Note: the PDK is modified. The flow below ran on ASAP7 with modified .lib files, in which the cells' delays, pin capacitances and power were randomly rescaled. The results are therefore not those of the original ASAP7. The other PDK files (.lef, .gds, wire RC) are unchanged.

<file path="src/rtl/cim_tile_resp_if.sv">
// cim_tile_resp_if: write, compute-start and result-read signals of the CIM tile
interface cim_tile_resp_if #(
   parameter int XBAR_SIZE      = 16,
   parameter int DATA_SIZE      = 8,
   parameter int BUS_WIDTH      = 16,
   parameter int OUT_ELEMS      = 4,
   parameter int NUM_CHANNELS   = 2,
   parameter int OBUF_DATA_SIZE = 2*DATA_SIZE+$clog2(XBAR_SIZE)
);
   localparam int EPW           = BUS_WIDTH / DATA_SIZE;
   localparam int NUM_ADDR      = XBAR_SIZE / EPW;
   localparam int NUM_ADDR_OBUF = OUT_ELEMS / NUM_CHANNELS;
   localparam int AW            = NUM_ADDR > 1 ? $clog2(NUM_ADDR) : 1;
   localparam int OAW           = NUM_ADDR_OBUF > 1 ? $clog2(NUM_ADDR_OBUF) : 1;
   localparam int RW            = XBAR_SIZE > 1 ? $clog2(XBAR_SIZE) : 1;
   logic                                       i_cim_we;
   logic [AW-1:0]                              i_cim_addr;
   logic [BUS_WIDTH-1:0]                       i_cim_data;
   logic                                       i_cim_start;
   logic                                       o_cim_ready;
   logic [OAW-1:0]                             i_obuf_addr;
   logic [NUM_CHANNELS-1:0][OBUF_DATA_SIZE-1:0] o_obuf_data;
   logic                                       i_w_we;
   logic [RW-1:0]                              i_w_row;
   logic [OUT_ELEMS*DATA_SIZE-1:0]             i_w_data;
   modport slave (
      input  i_cim_we, i_cim_addr, i_cim_data, i_cim_start, i_obuf_addr, i_w_we, i_w_row, i_w_data,
      output o_cim_ready, o_obuf_data
   );
   modport master (
      output i_cim_we, i_cim_addr, i_cim_data, i_cim_start, i_obuf_addr, i_w_we, i_w_row, i_w_data,
      input  o_cim_ready, o_obuf_data
   );
endinterface

</file>
<file path="src/rtl/cim_tile_resp.sv">
// cim_tile_resp: crossbar MAC tile, one weight row per cycle into signed accumulators; CIM_TILE_RELU_EN clamps committed results at zero
module cim_tile_resp #(
   parameter int XBAR_SIZE      = 16,
   parameter int DATA_SIZE      = 8,
   parameter int BUS_WIDTH      = 16,
   parameter int OUT_ELEMS      = 4,
   parameter int NUM_CHANNELS   = 2,
   parameter int OBUF_DATA_SIZE = 2*DATA_SIZE+$clog2(XBAR_SIZE)
) (
   input logic              clk,
   input logic              rst,
   cim_tile_resp_if.slave   bus
);
   localparam int EPW           = BUS_WIDTH / DATA_SIZE;
   localparam int NUM_ADDR      = XBAR_SIZE / EPW;
   localparam int NUM_ADDR_OBUF = OUT_ELEMS / NUM_CHANNELS;
   localparam int AW            = NUM_ADDR > 1 ? $clog2(NUM_ADDR) : 1;
   localparam int RW            = XBAR_SIZE > 1 ? $clog2(XBAR_SIZE) : 1;
   localparam int OEW           = OUT_ELEMS > 1 ? $clog2(OUT_ELEMS) : 1;

   typedef enum logic {IDLE, COMPUTE} state_t;

   state_t                              state_q, state_d;
   logic [RW-1:0]                       row_q, row_d;
   logic [BUS_WIDTH-1:0]                xbuf_q [NUM_ADDR];
   logic [OUT_ELEMS*DATA_SIZE-1:0]      w_q [XBAR_SIZE];
   logic signed [OBUF_DATA_SIZE-1:0]    acc_q [OUT_ELEMS];
   logic signed [OBUF_DATA_SIZE-1:0]    acc_d [OUT_ELEMS];
   logic signed [OBUF_DATA_SIZE-1:0]    obuf_q [OUT_ELEMS];
   logic signed [OBUF_DATA_SIZE-1:0]    obuf_d [OUT_ELEMS];
   logic [NUM_CHANNELS-1:0][OBUF_DATA_SIZE-1:0] rd_q, rd_d;
   logic signed [DATA_SIZE-1:0]         x_el;
   logic signed [2*DATA_SIZE-1:0]       prod [OUT_ELEMS];
   logic [31:0]                         ridx;
   logic                                idle, last;

   assign idle            = state_q == IDLE;
   assign last            = row_q == RW'(XBAR_SIZE-1);
   assign bus.o_cim_ready = idle;
   assign bus.o_obuf_data = rd_q;

   // next state, row MAC, commit of the final sums and the registered obuf read
   always_comb begin
      state_d = state_q;
      row_d   = row_q;
      x_el    = xbuf_q[AW'(32'(row_q) / EPW)][(32'(row_q) % EPW) * DATA_SIZE +: DATA_SIZE];
      for (int j = 0; j < OUT_ELEMS; j++) begin
         prod[j]   = x_el * $signed(w_q[row_q][j*DATA_SIZE +: DATA_SIZE]);
         acc_d[j]  = acc_q[j];
         obuf_d[j] = obuf_q[j];
      end
      if (idle && bus.i_cim_start) begin
         state_d = COMPUTE;
         row_d   = '0;
         for (int j = 0; j < OUT_ELEMS; j++) acc_d[j] = '0;
      end else if (!idle) begin
         row_d = last ? '0 : row_q + RW'(1);
         for (int j = 0; j < OUT_ELEMS; j++) acc_d[j] = acc_q[j] + OBUF_DATA_SIZE'(prod[j]);
         if (last) begin
            state_d = IDLE;
`ifdef CIM_TILE_RELU_EN
            for (int j = 0; j < OUT_ELEMS; j++) obuf_d[j] = acc_d[j][OBUF_DATA_SIZE-1] ? '0 : acc_d[j];
`else
            for (int j = 0; j < OUT_ELEMS; j++) obuf_d[j] = acc_d[j];
`endif
         end
      end
      rd_d = '0;
      ridx = '0;
      for (int c = 0; c < NUM_CHANNELS; c++) begin
         ridx     = 32'(bus.i_obuf_addr) * NUM_CHANNELS + c;
         rd_d[c]  = (32'(bus.i_obuf_addr) < NUM_ADDR_OBUF) ? obuf_q[OEW'(ridx)] : '0;
      end
   end

   // FSM state and row counter
   always_ff @(posedge clk or negedge rst) begin
      if (!rst) begin
         state_q <= IDLE;
         row_q   <= '0;
      end else begin
         state_q <= state_d;
         row_q   <= row_d;
      end
   end

   // accumulators, result buffer, read register and idle-only buffer writes
   always_ff @(posedge clk or negedge rst) begin
      if (!rst) begin
         rd_q <= '0;
         for (int j = 0; j < OUT_ELEMS; j++) begin
            acc_q[j]  <= '0;
            obuf_q[j] <= '0;
         end
         for (int a = 0; a < NUM_ADDR; a++) xbuf_q[a] <= '0;
         for (int r = 0; r < XBAR_SIZE; r++) w_q[r] <= '0;
      end else begin
         rd_q <= rd_d;
         for (int j = 0; j < OUT_ELEMS; j++) begin
            acc_q[j]  <= acc_d[j];
            obuf_q[j] <= obuf_d[j];
         end
         if (idle && bus.i_cim_we && 32'(bus.i_cim_addr) < NUM_ADDR) xbuf_q[bus.i_cim_addr] <= bus.i_cim_data;
         if (idle && bus.i_w_we && 32'(bus.i_w_row) < XBAR_SIZE) w_q[bus.i_w_row] <= bus.i_w_data;
      end
   end
endmodule

</file>
<file path="src/flat_wrapper.sv">
// flat-port wrapper written by rule: the top's interface ports become plain ports
module cim_tile_resp_flat 
#(
   parameter int XBAR_SIZE      = 16,
   parameter int DATA_SIZE      = 8,
   parameter int BUS_WIDTH      = 16,
   parameter int OUT_ELEMS      = 4,
   parameter int NUM_CHANNELS   = 2,
   parameter int OBUF_DATA_SIZE = 2*DATA_SIZE+$clog2(XBAR_SIZE)
)
  (clk, rst, bus_i_cim_we, bus_i_cim_addr, bus_i_cim_data, bus_i_cim_start, bus_i_obuf_addr, bus_i_w_we, bus_i_w_row, bus_i_w_data, bus_o_cim_ready, bus_o_obuf_data);
  cim_tile_resp_if #(.XBAR_SIZE(XBAR_SIZE), .DATA_SIZE(DATA_SIZE), .BUS_WIDTH(BUS_WIDTH), .OUT_ELEMS(OUT_ELEMS), .NUM_CHANNELS(NUM_CHANNELS), .OBUF_DATA_SIZE(OBUF_DATA_SIZE)) bus_i ();
  input logic clk;
  input logic rst;
  input wire logic [$bits(bus_i.i_cim_we)-1:0] bus_i_cim_we;
  input wire logic [$bits(bus_i.i_cim_addr)-1:0] bus_i_cim_addr;
  input wire logic [$bits(bus_i.i_cim_data)-1:0] bus_i_cim_data;
  input wire logic [$bits(bus_i.i_cim_start)-1:0] bus_i_cim_start;
  input wire logic [$bits(bus_i.i_obuf_addr)-1:0] bus_i_obuf_addr;
  input wire logic [$bits(bus_i.i_w_we)-1:0] bus_i_w_we;
  input wire logic [$bits(bus_i.i_w_row)-1:0] bus_i_w_row;
  input wire logic [$bits(bus_i.i_w_data)-1:0] bus_i_w_data;
  output wire logic [$bits(bus_i.o_cim_ready)-1:0] bus_o_cim_ready;
  output wire logic [$bits(bus_i.o_obuf_data)-1:0] bus_o_obuf_data;
  assign bus_i.i_cim_we = bus_i_cim_we;
  assign bus_i.i_cim_addr = bus_i_cim_addr;
  assign bus_i.i_cim_data = bus_i_cim_data;
  assign bus_i.i_cim_start = bus_i_cim_start;
  assign bus_i.i_obuf_addr = bus_i_obuf_addr;
  assign bus_i.i_w_we = bus_i_w_we;
  assign bus_i.i_w_row = bus_i_w_row;
  assign bus_i.i_w_data = bus_i_w_data;
  assign bus_o_cim_ready = bus_i.o_cim_ready;
  assign bus_o_obuf_data = bus_i.o_obuf_data;
  cim_tile_resp #(.XBAR_SIZE(XBAR_SIZE), .DATA_SIZE(DATA_SIZE), .BUS_WIDTH(BUS_WIDTH), .OUT_ELEMS(OUT_ELEMS), .NUM_CHANNELS(NUM_CHANNELS), .OBUF_DATA_SIZE(OBUF_DATA_SIZE)) u_core (.clk(clk), .rst(rst), .bus(bus_i));
endmodule
</file>
<file path="config.mk">
export PLATFORM = asap7
export DESIGN_NAME = cim_tile_resp_flat
export DESIGN_NICKNAME = d
export VERILOG_FILES = /design/src/rtl/cim_tile_resp_if.sv /design/src/rtl/cim_tile_resp.sv /design/src/flat_wrapper.sv
export SDC_FILE = /design/constraint.sdc
export NUM_CORES = 2
export LEC_CHECK = 0
export BC_NLDM_LIB_FILES = /design/modified/asap7sc7p5t_AO_RVT_FF_nldm_211120.lib /design/modified/asap7sc7p5t_INVBUF_RVT_FF_nldm_220122.lib /design/modified/asap7sc7p5t_OA_RVT_FF_nldm_211120.lib /design/modified/asap7sc7p5t_SIMPLE_RVT_FF_nldm_211120.lib /design/modified/asap7sc7p5t_SEQ_RVT_FF_nldm_220123.lib
export BUFFER_PORTS_ARGS = -buffer_cell BUFx2_ASAP7_75t_R
export CAP_MARGIN = 20
export CORE_MARGIN = 1
export CORE_UTILIZATION = 45
export CORNER = BC
export CTS_BUF_LIST = BUFx2_ASAP7_75t_R
export DETAILED_ROUTE_END_ITERATION = 7
export GPL_TIMING_DRIVEN = 0
export PLACE_DENSITY = 0.6
export SKIP_LAST_GASP = 1
export SLEW_MARGIN = 20
export SYNTH_ARGS = -nofsm -noshare
export SYNTH_HDL_FRONTEND = slang
export SYNTH_SLANG_ARGS = --single-unit
</file>
<file path="constraint.sdc">
# times in ps, capacitances in fF
create_clock -name clk -period 1950 [get_ports clk]
set_clock_uncertainty 15 [all_clocks]
set_input_delay 97.5 -clock clk [delete_from_list [all_inputs] [get_ports clk]]
set_output_delay 97.5 -clock clk [all_outputs]
set_load 1 [all_outputs]
</file>
<file path="asap7_excerpts/config.mk">
# Some lines of asap7/config.mk
# A value set with ?= is a default, which the design's own settings replace.
export DONT_USE_CELLS          = *x1p*_ASAP7* *xp*_ASAP7*
export DONT_USE_CELLS          += SDF* ICG*
export MIN_ROUTING_LAYER       ?= M2
export MIN_CLK_ROUTING_LAYER   ?= M4
export MAX_ROUTING_LAYER       ?= M7
</file>
<file path="asap7_excerpts/tech.lef">
# Some lines of asap7/lef/asap7_tech_1x_201209.lef
LAYER M1
  TYPE ROUTING ;
  DIRECTION VERTICAL ;
  PITCH 0.036 ;
  WIDTH 0.018 ;
END M1
LAYER M2
  TYPE ROUTING ;
  DIRECTION HORIZONTAL ;
  WIDTH 0.018 ;
  PITCH 0.045 0.036 ;
END M2
LAYER M3
  TYPE ROUTING ;
  DIRECTION VERTICAL ;
  PITCH 0.036 ;
  WIDTH 0.018 ;
END M3
LAYER M4
  TYPE ROUTING ;
  DIRECTION HORIZONTAL ;
  PITCH 0.048 ;
  WIDTH 0.024 ;
END M4
LAYER M5
  TYPE ROUTING ;
  DIRECTION VERTICAL ;
  PITCH 0.048 ;
  WIDTH 0.024 ;
END M5
LAYER M6
  TYPE ROUTING ;
  DIRECTION HORIZONTAL ;
  PITCH 0.064 ;
  WIDTH 0.032 ;
END M6
LAYER M7
  TYPE ROUTING ;
  DIRECTION VERTICAL ;
  PITCH 0.064 ;
  WIDTH 0.032 ;
  TYPE ROUTING ;
  DIRECTION VERTICAL ;
END M7
# Some lines of asap7/lef/asap7sc7p5t_28_R_1x_220121a.lef
SITE asap7sc7p5t
  CLASS CORE ;
  SIZE 0.054 BY 0.270 ;
END asap7sc7p5t
</file>
<file path="asap7_excerpts/setRC.tcl">
# Some lines of asap7/setRC.tcl
# kohm/um and fF/um, for estimates until the routed wires are extracted.
set_layer_rc -layer M2 -resistance 4.62311E-02 -capacitance 1.84542E-01
set_layer_rc -layer M3 -resistance 3.63251E-02 -capacitance 1.53955E-01
set_layer_rc -layer M4 -resistance 2.03083E-02 -capacitance 1.89434E-01
set_layer_rc -layer M5 -resistance 1.93005E-02 -capacitance 1.71593E-01
set_layer_rc -layer M6 -resistance 1.18619E-02 -capacitance 1.76146E-01
set_layer_rc -layer M7 -resistance 1.25311E-02 -capacitance 1.47030E-01
set_wire_rc -signal -resistance 3.23151E-02 -capacitance 1.73323E-01
set_wire_rc -clock -resistance 5.13971E-02 -capacitance 1.44549E-01
</file>
<file path="asap7_excerpts/modified/cells.lib">
/* Modified .lib (not the original ASAP7 values) */
/* Excerpt of the modified library that the flow read. It holds, for a selection of cell families,
   the type with the most instances after synthesis. It also covers part of the worst setup path
   after synthesis. Delay tables are given for some arcs of that path, cut to the rows and columns
   near its slews and loads. Where several tables fit an arc's edges, the slowest sets its delay;
   tables that set no delay on this path are left out. Further tables are examples, with their first
   few index points only. Units and nominal conditions, the same in each file, are given once.
   Everything else is left out. */
/* /design/modified/asap7sc7p5t_AO_RVT_FF_nldm_211120.lib (modified) */
library (asap7sc7p5t_AO_RVT_FF_nldm_211120) {
  delay_model : table_lookup;
  capacitive_load_unit (1,ff);
  leakage_power_unit : "1pW";
  time_unit : "1ps";
  voltage_unit : "1V";
  nom_voltage : 0.77;
  lu_table_template (delay_template_7x7_x1) {
    variable_1 : input_net_transition;
    variable_2 : total_output_net_capacitance;
  }
  power_lut_template (power_template_7x7_x1) {
    variable_1 : input_transition_time;
    variable_2 : total_output_net_capacitance;
  }
  cell (AO21x1_ASAP7_75t_R) {
    area : 0.08748;
    leakage_power () {
      value : 55.7703;
    }
    pin (Y) {
      direction : output;
      function : "(A1 * A2) + (B)";
      max_capacitance : 46.08;
      internal_power () {
        related_pin : "B";
        when : "(!A1 * !A2)";
        rise_power (power_template_7x7_x1) {
          index_1 ("5, 10");
          index_2 ("0.72, 1.44");
          values ( \
            "0.10837, 0.113468", \
            "0.103166, 0.107361" \
          );
        }
      }
    }
    pin (A1) {
      direction : input;
      capacitance : 0.79361;
      rise_capacitance : 0.79361;
      fall_capacitance : 0.782844;
    }
    pin (A2) {
      direction : input;
      capacitance : 0.811741;
      rise_capacitance : 0.811741;
      fall_capacitance : 0.811521;
    }
    pin (B) {
      direction : input;
      capacitance : 0.812113;
      rise_capacitance : 0.802327;
      fall_capacitance : 0.812113;
    }
  }
  cell (AO22x1_ASAP7_75t_R) {
    area : 0.13122;
    pin (Y) {
      direction : output;
      function : "(A1 * A2) + (B1 * B2)";
      max_capacitance : 46.08;
      timing () {
        related_pin : "B1";
        timing_sense : positive_unate;
        timing_type : combinational;
        when : "(!A1 * A2 * B2)";
        cell_fall (delay_template_7x7_x1) {
          index_1 ("5, 10, 20");
          index_2 ("0.72, 1.44");
          values ( \
            "20.5882, 23.3122", \
            "22.1988, 24.9173", \
            "25.8324, 28.5244" \
          );
        }
      }
    }
    pin (A1) {
      direction : input;
      capacitance : 0.531355;
      rise_capacitance : 0.531355;
      fall_capacitance : 0.531055;
    }
    pin (A2) {
      direction : input;
      capacitance : 0.577399;
      rise_capacitance : 0.57031;
      fall_capacitance : 0.577399;
    }
    pin (B1) {
      direction : input;
      capacitance : 0.562542;
      rise_capacitance : 0.562542;
      fall_capacitance : 0.555896;
    }
    pin (B2) {
      direction : input;
      capacitance : 0.596645;
      rise_capacitance : 0.596645;
      fall_capacitance : 0.595907;
    }
  }
}
/* /design/modified/asap7sc7p5t_INVBUF_RVT_FF_nldm_220122.lib (modified) */
library (asap7sc7p5t_INVBUF_RVT_FF_nldm_211120) {
  lu_table_template (delay_template_7x7_x1) {
    variable_1 : input_net_transition;
    variable_2 : total_output_net_capacitance;
  }
  cell (BUFx2_ASAP7_75t_R) {
    area : 0.0729;
    leakage_power () {
      value : 122.64;
    }
    pin (Y) {
      direction : output;
      function : "A";
      max_capacitance : 92.16;
      timing () {
        related_pin : "A";
        timing_sense : positive_unate;
        timing_type : combinational;
        cell_rise (delay_template_7x7_x1) {
          index_1 ("10, 20, 40, 80");
          index_2 ("5.76, 11.52, 23.04");
          values ( \
            "25.3583, 34.8238, 53.4297", \
            "28.6619, 38.1261, 56.7451", \
            "33.2947, 42.8491, 61.4763", \
            "39.4111, 48.8948, 67.6353" \
          );
        }
      }
    }
    pin (A) {
      direction : input;
      capacitance : 0.657828;
      rise_capacitance : 0.657828;
      fall_capacitance : 0.657445;
    }
  }
  cell (INVx1_ASAP7_75t_R) {
    area : 0.04374;
    leakage_power () {
      value : 29.3546;
    }
    pin (Y) {
      direction : output;
      function : "!A";
      max_capacitance : 46.08;
      timing () {
        related_pin : "A";
        timing_sense : negative_unate;
        timing_type : combinational;
        cell_rise (delay_template_7x7_x1) {
          index_1 ("5, 10");
          index_2 ("0.72, 1.44, 2.88");
          values ( \
            "7.41321, 10.232, 15.7516", \
            "9.52282, 12.6323, 18.127" \
          );
        }
      }
    }
    pin (A) {
      direction : input;
      capacitance : 0.69739;
      rise_capacitance : 0.697352;
      fall_capacitance : 0.69739;
    }
  }
}
/* /design/modified/asap7sc7p5t_OA_RVT_FF_nldm_211120.lib (modified) */
library (asap7sc7p5t_OA_RVT_FF_nldm_211120) {
  lu_table_template (delay_template_7x7_x1) {
    variable_1 : input_net_transition;
    variable_2 : total_output_net_capacitance;
  }
  cell (OA211x2_ASAP7_75t_R) {
    area : 0.11664;
    leakage_power () {
      value : 147.226;
    }
    pin (Y) {
      direction : output;
      function : "(A1 * B * C) + (A2 * B * C)";
      max_capacitance : 92.16;
    }
    pin (A1) {
      direction : input;
      capacitance : 0.698104;
      rise_capacitance : 0.692264;
      fall_capacitance : 0.698104;
    }
    pin (A2) {
      direction : input;
      capacitance : 0.735841;
      rise_capacitance : 0.735386;
      fall_capacitance : 0.735841;
    }
    pin (B) {
      direction : input;
      capacitance : 0.563752;
      rise_capacitance : 0.563752;
      fall_capacitance : 0.555075;
    }
    pin (C) {
      direction : input;
      capacitance : 0.576967;
      rise_capacitance : 0.576967;
      fall_capacitance : 0.566493;
    }
  }
  cell (OAI22x1_ASAP7_75t_R) {
    area : 0.1458;
    pin (Y) {
      direction : output;
      function : "(!A1 * !A2) + (!B1 * !B2)";
      max_capacitance : 46.08;
      timing () {
        related_pin : "B1";
        timing_sense : negative_unate;
        timing_type : combinational;
        when : "(A1 * A2 * !B2)";
        cell_rise (delay_template_7x7_x1) {
          index_1 ("5, 10, 20");
          index_2 ("0.72, 1.44, 2.88");
          values ( \
            "14.3451, 17.2983, 23.1574", \
            "16.2013, 19.1705, 25.0597", \
            "19.4086, 22.6972, 28.7263" \
          );
        }
      }
    }
    pin (A1) {
      direction : input;
      capacitance : 1.54496;
      rise_capacitance : 1.52386;
      fall_capacitance : 1.54496;
    }
    pin (A2) {
      direction : input;
      capacitance : 1.7224;
      rise_capacitance : 1.7224;
      fall_capacitance : 1.72116;
    }
    pin (B1) {
      direction : input;
      capacitance : 1.42466;
      rise_capacitance : 1.42288;
      fall_capacitance : 1.42466;
    }
    pin (B2) {
      direction : input;
      capacitance : 1.61155;
      rise_capacitance : 1.61155;
      fall_capacitance : 1.59032;
    }
  }
}
/* /design/modified/asap7sc7p5t_SIMPLE_RVT_FF_nldm_211120.lib (modified) */
library (asap7sc7p5t_SIMPLE_RVT_FF_nldm_250407) {
  lu_table_template (delay_template_7x7) {
    variable_1 : input_net_transition;
    variable_2 : total_output_net_capacitance;
  }
  power_lut_template (power_template_7x7) {
    variable_1 : input_transition_time;
    variable_2 : total_output_net_capacitance;
  }
  cell (AND2x2_ASAP7_75t_R) {
    area : 0.08748;
    cell_leakage_power : 122.462;
    leakage_power () {
      value : 122.462;
    }
    pin (Y) {
      direction : output;
      function : "(A * B)";
      max_capacitance : 92.16;
    }
    pin (A) {
      direction : input;
      capacitance : 0.627735;
      rise_capacitance : 0.627735;
      fall_capacitance : 0.615202;
    }
    pin (B) {
      direction : input;
      capacitance : 0.640482;
      rise_capacitance : 0.639514;
      fall_capacitance : 0.640482;
    }
  }
  cell (AND3x1_ASAP7_75t_R) {
    area : 0.08748;
    pin (Y) {
      direction : output;
      function : "(A * B * C)";
      max_capacitance : 46.08;
      timing () {
        related_pin : "C";
        timing_sense : positive_unate;
        timing_type : combinational;
        cell_fall (delay_template_7x7) {
          index_1 ("5, 10, 20");
          index_2 ("0.72, 1.44");
          values ( \
            "13.2489, 15.5151", \
            "15.1991, 17.4623", \
            "18.5305, 20.8312" \
          );
        }
      }
    }
    pin (A) {
      direction : input;
      capacitance : 0.725187;
      rise_capacitance : 0.724188;
      fall_capacitance : 0.725187;
    }
    pin (B) {
      direction : input;
      capacitance : 0.679816;
      rise_capacitance : 0.679816;
      fall_capacitance : 0.667416;
    }
    pin (C) {
      direction : input;
      capacitance : 0.716413;
      rise_capacitance : 0.716413;
      fall_capacitance : 0.703161;
    }
  }
  cell (FAx1_ASAP7_75t_R) {
    area : 0.20412;
    cell_leakage_power : 116.344;
    leakage_power () {
      value : 116.344;
    }
    pin (CON) {
      direction : output;
      function : "(!A * !B) + (!A * !CI) + (!B * !CI)";
      max_capacitance : 46.08;
      timing () {
        related_pin : "B";
        timing_sense : negative_unate;
        timing_type : combinational;
        when : "(A * !CI)";
        cell_fall (delay_template_7x7) {
          index_1 ("80, 160, 320");
          index_2 ("1.44, 2.88");
          values ( \
            "50.0279, 64.4279", \
            "62.9998, 81.9617", \
            "79.3621, 103.721" \
          );
        }
      }
      internal_power () {
        related_pin : "CI";
        rise_power (power_template_7x7) {
          index_1 ("5, 10, 20");
          index_2 ("0.72, 1.44");
          values ( \
            "0.377743, 0.380345", \
            "0.372184, 0.376264", \
            "0.363437, 0.369388" \
          );
        }
      }
    }
    pin (SN) {
      direction : output;
      function : "(A * B * !CI) + (A * !B * CI) + (!A * B * CI) + (!A * !B * !CI)";
      max_capacitance : 46.08;
    }
    pin (A) {
      direction : input;
      capacitance : 2.14544;
      rise_capacitance : 2.14544;
      fall_capacitance : 2.14347;
    }
    pin (B) {
      direction : input;
      capacitance : 2.35408;
      rise_capacitance : 2.35065;
      fall_capacitance : 2.35408;
    }
    pin (CI) {
      direction : input;
      capacitance : 1.73385;
      rise_capacitance : 1.73149;
      fall_capacitance : 1.73385;
    }
  }
  cell (NAND2x1_ASAP7_75t_R) {
    area : 0.08748;
    cell_leakage_power : 68.6414;
    leakage_power () {
      value : 68.6414;
    }
    pin (Y) {
      direction : output;
      function : "(!A) + (!B)";
      max_capacitance : 46.08;
      timing () {
        related_pin : "A";
        timing_sense : negative_unate;
        timing_type : combinational;
        cell_fall (delay_template_7x7) {
          index_1 ("20, 40, 80");
          index_2 ("0.72, 1.44, 2.88");
          values ( \
            "11.9049, 14.9015, 20.197", \
            "13.953, 17.7704, 24.1524", \
            "15.5267, 20.6954, 29.1495" \
          );
        }
      }
    }
    pin (A) {
      direction : input;
      capacitance : 1.41346;
      rise_capacitance : 1.41346;
      fall_capacitance : 1.36936;
    }
    pin (B) {
      direction : input;
      capacitance : 1.41552;
      rise_capacitance : 1.41341;
      fall_capacitance : 1.41552;
    }
  }
  cell (NOR2x1_ASAP7_75t_R) {
    area : 0.08748;
    cell_leakage_power : 55.5062;
    leakage_power () {
      value : 55.5062;
    }
    pin (Y) {
      direction : output;
      function : "(!A * !B)";
      max_capacitance : 46.08;
      timing () {
        related_pin : "A";
        timing_sense : negative_unate;
        timing_type : combinational;
        cell_rise (delay_template_7x7) {
          index_1 ("5, 10, 20");
          index_2 ("0.72, 1.44, 2.88");
          values ( \
            "6.58985, 8.42458, 12.0131", \
            "7.77353, 9.66682, 13.2732", \
            "9.29849, 11.5558, 15.5631" \
          );
        }
      }
    }
    pin (A) {
      direction : input;
      capacitance : 1.28554;
      rise_capacitance : 1.24225;
      fall_capacitance : 1.28554;
    }
    pin (B) {
      direction : input;
      capacitance : 1.30294;
      rise_capacitance : 1.30294;
      fall_capacitance : 1.30063;
    }
  }
  cell (OR3x1_ASAP7_75t_R) {
    area : 0.08748;
    cell_leakage_power : 89.5522;
    leakage_power () {
      value : 89.5522;
    }
    pin (Y) {
      direction : output;
      function : "(A) + (B) + (C)";
      max_capacitance : 46.08;
      timing () {
        related_pin : "C";
        timing_sense : positive_unate;
        timing_type : combinational;
        cell_fall (delay_template_7x7) {
          index_1 ("10, 20, 40");
          index_2 ("0.72, 1.44");
          values ( \
            "31.3614, 35.2619", \
            "33.9495, 37.832", \
            "37.8272, 41.8378" \
          );
        }
      }
    }
    pin (A) {
      direction : input;
      capacitance : 0.732138;
      rise_capacitance : 0.732138;
      fall_capacitance : 0.730763;
    }
    pin (B) {
      direction : input;
      capacitance : 0.686769;
      rise_capacitance : 0.673635;
      fall_capacitance : 0.686769;
    }
    pin (C) {
      direction : input;
      capacitance : 0.72382;
      rise_capacitance : 0.709143;
      fall_capacitance : 0.72382;
    }
  }
  cell (TIEHIx1_ASAP7_75t_R) {
    area : 0.04374;
    cell_leakage_power : 0.890791;
    leakage_power () {
      value : 0.890791;
    }
    pin (H) {
      direction : output;
      function : "1";
    }
  }
  cell (XNOR2x2_ASAP7_75t_R) {
    area : 0.16038;
    cell_leakage_power : 205.305;
    leakage_power () {
      value : 205.305;
    }
    pin (Y) {
      direction : output;
      function : "(A * B) + (!A * !B)";
      max_capacitance : 92.16;
      timing () {
        related_pin : "B";
        timing_sense : positive_unate;
        timing_type : combinational;
        when : "A";
        cell_fall (delay_template_7x7) {
          index_1 ("10, 20");
          index_2 ("1.44, 2.88, 5.76");
          values ( \
            "26.4946, 29.9696, 35.7086", \
            "29.3792, 32.8352, 38.592" \
          );
        }
      }
    }
    pin (A) {
      direction : input;
      capacitance : 1.39609;
      rise_capacitance : 1.38782;
      fall_capacitance : 1.39609;
    }
    pin (B) {
      direction : input;
      capacitance : 1.3085;
      rise_capacitance : 1.3085;
      fall_capacitance : 1.1845;
    }
  }
}
/* /design/modified/asap7sc7p5t_SEQ_RVT_FF_nldm_220123.lib (modified) */
library (asap7sc7p5t_SEQ_RVT_FF_nldm_220123) {
  lu_table_template (delay_template_7x7) {
    variable_1 : input_net_transition;
    variable_2 : total_output_net_capacitance;
  }
  power_lut_template (passive_power_template_7x1) {
    variable_1 : input_transition_time;
  }
  cell (DFFASRHQNx1_ASAP7_75t_R) {
    area : 0.37908;
    leakage_power () {
      value : 137.283;
    }
    pin (QN) {
      direction : output;
      function : "IQN";
      max_capacitance : 46.08;
      timing () {
        related_pin : "CLK";
        timing_sense : non_unate;
        timing_type : rising_edge;
        cell_rise (delay_template_7x7) {
          index_1 ("5, 10");
          index_2 ("0.72, 1.44");
          values ( \
            "39.1605, 42.9043", \
            "40.7665, 44.5211" \
          );
        }
      }
    }
    pin (CLK) {
      direction : input;
      capacitance : 0.704413;
      rise_capacitance : 0.704413;
      fall_capacitance : 0.704141;
      internal_power () {
        when : "(!D * !RESETN * !SETN * !QN)";
        rise_power (passive_power_template_7x1) {
          index_1 ("5, 10, 20");
          values ( \
            "0.357915, 0.352736, 0.34772" \
          );
        }
      }
    }
    pin (D) {
      direction : input;
      capacitance : 0.872801;
      rise_capacitance : 0.872801;
      fall_capacitance : 0.868715;
    }
    pin (RESETN) {
      direction : input;
      capacitance : 1.12407;
      rise_capacitance : 1.12407;
      fall_capacitance : 1.12042;
    }
    pin (SETN) {
      direction : input;
      capacitance : 1.63024;
      rise_capacitance : 1.62695;
      fall_capacitance : 1.63024;
    }
    ff (IQN,IQNN) {
      clear : "!SETN";
      clocked_on : "CLK";
      next_state : "!D";
      preset : "!RESETN";
    }
  }
}
</file>
(results with the modified .lib)
* Cells and area after synthesis, for the excerpt's cell types
** Instances and area
- DFFASRHQNx1 :: count 845, total area 320.323 sq um
- INVx1 :: count 796, total area 34.817 sq um
- AO21x1 :: count 787, total area 68.847 sq um
- NOR2x1 :: count 661, total area 57.824 sq um
- NAND2x1 :: count 522, total area 45.665 sq um
- BUFx2 :: count 378, total area 27.556 sq um
- OA211x2 :: count 318, total area 37.092 sq um
- AND2x2 :: count 300, total area 26.244 sq um
- FAx1 :: count 293, total area 59.807 sq um
- XNOR2x2 :: count 219, total area 35.123 sq um
- OR3x1 :: count 133, total area 11.635 sq um
- AND3x1 :: count 85, total area 7.436 sq um
- OAI22x1 :: count 57, total area 8.311 sq um
- AO22x1 :: count 14, total area 1.837 sq um
- TIEHIx1 :: count 1, total area 0.044 sq um
- other types (31) :: count 751, total area 94.128 sq um
- total :: count 6160, total area 836.688 sq um

* Slew, load and delay along the worst setup path after synthesis
No wires, ideal clock.
** Start of the path
- Path type :: reg-to-reg
- Launch clock arrival :: 0.0 ps
** Arc by arc
- DFFASRHQNx1 :: arc CLK -> QN, edges rise -> rise, slew at the input 0.0 ps, output load 0.79 fF, arc delay 37.9 ps
- BUFx3 :: arc A -> Y, edges rise -> rise, slew at the input 14.8 ps, output load 6.27 fF, arc delay 23.7 ps
- BUFx2 :: arc A -> Y, edges rise -> rise, slew at the input 19.2 ps, output load 13.51 fF, arc delay 41.1 ps
- BUFx3 :: arc A -> Y, edges rise -> rise, slew at the input 52.3 ps, output load 8.42 fF, arc delay 34.2 ps
- BUFx2 :: arc A -> Y, edges rise -> rise, slew at the input 25.4 ps, output load 8.53 fF, arc delay 34.5 ps
- BUFx2 :: arc A -> Y, edges rise -> rise, slew at the input 34.6 ps, output load 7.13 fF, arc delay 34.3 ps
- BUFx2 :: arc A -> Y, edges rise -> rise, slew at the input 29.9 ps, output load 6.74 fF, arc delay 32.6 ps
- BUFx2 :: arc A -> Y, edges rise -> rise, slew at the input 28.4 ps, output load 14.50 fF, arc delay 44.9 ps
- NAND2x1 :: arc A -> Y, edges rise -> fall, slew at the input 56.0 ps, output load 0.56 fF, arc delay 13.6 ps
- OA211x2 :: arc B -> Y, edges fall -> fall, slew at the input 17.3 ps, output load 0.72 fF, arc delay 44.3 ps
- OR3x1 :: arc C -> Y, edges fall -> fall, slew at the input 15.0 ps, output load 0.70 fF, arc delay 32.6 ps
- AND3x1 :: arc C -> Y, edges fall -> fall, slew at the input 13.5 ps, output load 0.81 fF, arc delay 16.7 ps
- [16 not listed]
- FAx1 :: arc B -> CON, edges rise -> fall, slew at the input 126.3 ps, output load 2.81 fF, arc delay 73.7 ps
- AO21x1 :: arc B -> Y, edges fall -> fall, slew at the input 93.5 ps, output load 0.78 fF, arc delay 31.9 ps
- AO21x1 :: arc A1 -> Y, edges fall -> fall, slew at the input 10.6 ps, output load 2.49 fF, arc delay 24.0 ps
- OA211x2 :: arc C -> Y, edges fall -> fall, slew at the input 18.2 ps, output load 1.46 fF, arc delay 49.6 ps
- OR3x1 :: arc A -> Y, edges fall -> fall, slew at the input 17.9 ps, output load 2.13 fF, arc delay 39.6 ps
- OA211x2 :: arc A2 -> Y, edges fall -> fall, slew at the input 23.5 ps, output load 5.07 fF, arc delay 53.4 ps
- OR3x1 :: arc C -> Y, edges fall -> fall, slew at the input 31.8 ps, output load 0.67 fF, arc delay 36.0 ps
- AND4x1 :: arc C -> Y, edges fall -> fall, slew at the input 15.9 ps, output load 2.75 fF, arc delay 23.4 ps
- OR4x1 :: arc C -> Y, edges fall -> fall, slew at the input 18.4 ps, output load 0.56 fF, arc delay 40.6 ps
- AO22x1 :: arc B1 -> Y, edges fall -> fall, slew at the input 17.0 ps, output load 1.18 fF, arc delay 26.5 ps
- XNOR2x2 :: arc B -> Y, edges fall -> fall, slew at the input 12.2 ps, output load 2.82 fF, arc delay 30.5 ps
- OAI22x1 :: arc B1 -> Y, edges fall -> rise, slew at the input 16.2 ps, output load 0.87 fF, arc delay 18.9 ps
** End of the path
- Arrival time :: 1510.0 ps
- Required time :: 1914.6 ps
- Path slack :: 404.6 ps

(results with the modified .lib)
==> key figures <==
Floorplan
  • Initial Util: 45.2%
  • Width of the die: 45.1 µm
  • I/O Pins: slightly above 100
  • Core Area: 1850 µm²
  • # rows: 159
  • Die area: between 2000 and 2500 µm²
  • Overall die height: 45.1 µm

Detailed routing
  • Drt wl/cell: 3.17 µm
  • DRC errors left: 0
  • DR vias: 63462
  • Via-per-instance ratio: 7.91
  • DRT antenna net count: 0
  • TritonRoute pass-1 iters: 4
  • Final WL: about 25000 µm
  • Detailed Route Iter0 Violations: between 1500 and 2000

Critical path
  • Worst setup EP type: flop
  • Setup crit end: u_core.acc_q[58]
  • CP Max Fanout: 10
  • R2R Setup Slk: 76 ps
  • Critical path startpoint category: flop
  • Crit path largest cell delay: roughly 160 ps
  • Worst path slowest cell: FAx1
  • Worst r2r dst: u_core.acc_q[58]
  • Worst setup path category: flop to flop
  • Reg2reg start: u_core.row_q[2]
  • Crit. Startpoint: u_core.row_q[2]
  • Crit path buf inv count: 11
  • Worst path top cell family by delay: adder cells
  • Worst EP required: 2065 ps
  • Critical path arrival: between 1500 and 2000 ps
  • Worst path depth: 33
  • Cell mode on critical path: BUFx2
  • R2R cell count: 33

Layout
  • Most frequent cells in the layout: BUFx2, INVx1, DFFASRHQNx1, TIEHIx1, AO21x1
  • Final Instance Count excl. Fillers: around 8000
  • Share of layout cells above drive strength 1: 29.9%
  • Commonest non-fill, non-tap cell in the layout: BUFx2
  • # diodes: 0
  • # nets final: 7893
  • Area Growth Syn to Fin: 11.5%

Global routing
  • Total global routing overflow: 0
  • Largest net degree at the start of global routing: 67
  • Vias in the first global route: between 50000 and 60000
  • First-pass GRT wire length: 35900 µm
  • GRT Util Overall: 14.7%

STA
  • Min Tclk post-route: approximately 1900 ps
  • Post-route setup TNS: 0 ps
  • Endpoints failing setup: 0
  • Slew @ Worst Pin: approximately 240 ps
  • Final Hold Slack: about 19 ps
  • Final period util: between 90% and 100%
  • Slew margin rel.: around a quarter
  • Slew Viols, Final: 0
  • Top achievable clock speed: roughly 0.53 GHz
  • Final Hold Fails: 0
  • RSZ-0062 raised after global routing: no

Synth
  • Post-Synthesis Cells: a little over 6000
  • Post-synthesis register bit count: around 850
  • Top_reg_cell synth: DFFASRHQNx1
  • Post-synth ARST share: 100%
  • Yosys cell types: 46
  • Post-synthesis sequential area ratio: roughly two fifths
  • Yosys Warn Count: 1
  • Post-Syn Area: 837 µm²
  • Syn_area_per_cell: 0.136 µm²

Placed design
  • RD Place Congestion: roughly 0.64
  • Port bufs: between 70 and 80
  • Cells after DPL: roughly 7500
  • Dpl hpwl: 18900 µm

Job
  • MaxCap Viol Count: 0

Clock tree
  • CTS Root Cell: BUFx2
  • Clock tree sinks: between 800 and 900
  • Clock-pin slew on the worst setup and hold paths: between 20 and 30 ps
  • Skew-Pair Late Insertion Delay: roughly 150 ps
  • CTS tree: built
  • H-tree depth: 4
  • Longest Clk Path Bufs: 3
  • Setup Buffers After CTS: 0
  • CTS buffer count: 165

Status
  • Status: complete, no violations

Worst hold path
  • Worst hold-check path type: input port to flop
[flip-flops by register name, indices dropped and copies added (netlist names)]
register	cells
u_core.acc_q	80
u_core.obuf_q	80
u_core.w_q	512
u_core.row_q	4
u_core.state_q	1
u_core.bus.o_obuf_data	40
u_core.xbuf_q	128
[layer usage]
layer  up-vias  GRT usage (%)  routed length, µm
M1       21250              -                  -
M2       36757           33.8               8630
M3        4982           30.5              12700
M4         465           5.16               3520
M5           8           2.53                611
M6           0              0                  7
M7           -              0                  0
[tightest hold or removal path: cells and delay by family]
family	cells	cell delay, ps
and+or+nand+nor	1	19
AOI/OAI and AO/OA	1	11
buffers and inverters	4	71
[stage by stage]
stage / setup slack [ps] / utilization (%) / cell area (µm²)
2_1_floorplan: 405 / - / 874
3_3_place_gp: -121 / 48.2 / 891
3_5_place_dp: 103 / 48.4 / 896
4_1_cts: 89.1 / 50.4 / 932
5_1_grt: 31.9 / 50.4 / 933
6_report: 75.7 / 50.4 / 933
[Yosys cell counts, drive strengths merged (9+ instances only)]
cell,instances,area [µm²]
MAJ,44,5.77
AND4,24,2.45
AO21,787,68.8
OR3,134,11.7
OA211,318,37.1
AND2,300,26.2
AO211,31,7.23
XOR2,69,11.1
AOI21,49,5.72
NAND3,9,1.44
AO31,13,3.03
OAI21,63,7.35
OAI22,57,8.31
OR2,82,7.17
OA21,183,18.7
AND3,85,7.44
XNOR2,224,36.0
DFFASRHQN,845,320
OR4,19,1.94
OA33,14,2.04
AO22,14,1.84
INV,798,35.0
BUF,429,33.0
AND5,10,1.17
OR5,12,1.40
NOR3,13,2.08
AO221,17,2.48
FA,293,59.8
AOI211,9,1.57
NAND2,522,45.7
NOR2,661,57.8
AO32,11,1.28
[cell families after synthesis]
| logic type | share of synthesized area [%] |
|---|---|
| xor gates and xnor gates | 5.63 |
| DFF | 38.3 |
| buffers and inverters | 8.12 |
| adders and majority gates | 7.84 |
| and+or+nand+nor | 19.9 |
| AOI/OAI and AO/OA | 20.2 |
| other | 0.00523 |
[worst min-delay path by stage]
stage | startpoint | slack (ps) | cells after the start | to
2_1_floorplan | u_core.acc_q[2] | 31 | 1 | u_core.acc_q[2]
3_3_place_gp | u_core.acc_q[2] | 33 | 1 | u_core.acc_q[2]
3_5_place_dp | u_core.acc_q[70] | 34 | 1 | u_core.acc_q[70]
4_1_cts | bus_i_w_data[23] | 0.2 | 6 | u_core.w_q[503]
5_1_grt | bus_i_w_data[17] | 0.2 | 6 | u_core.w_q[465]
6_report | bus_i_cim_start | 19 | 6 | u_core.acc_q[59]
[area by class of cell]
cell class / count / area (µm²)
timing repair buffer: 368 / 30.5
inverter: 798 / 35.0
fill: 9885 / 917
tie: 845 / 37.0
clock buffer: 165 / 12.0
tap: 398 / 11.6
clock inverter: 84 / 5.32
multi-input combinational: 4087 / 448
buffer: 429 / 33.0
sequential: 845 / 320
[what timing repair did]
action                                 4_1_cts  5_1_grt
endpoints found under the hold margin      847       48
hold buffers                               260       13
setup endpoints to repair                    0        0
Power is not shown: default switching activity piles up to over one toggle a cycle in this logic, so the estimate is an artifact.
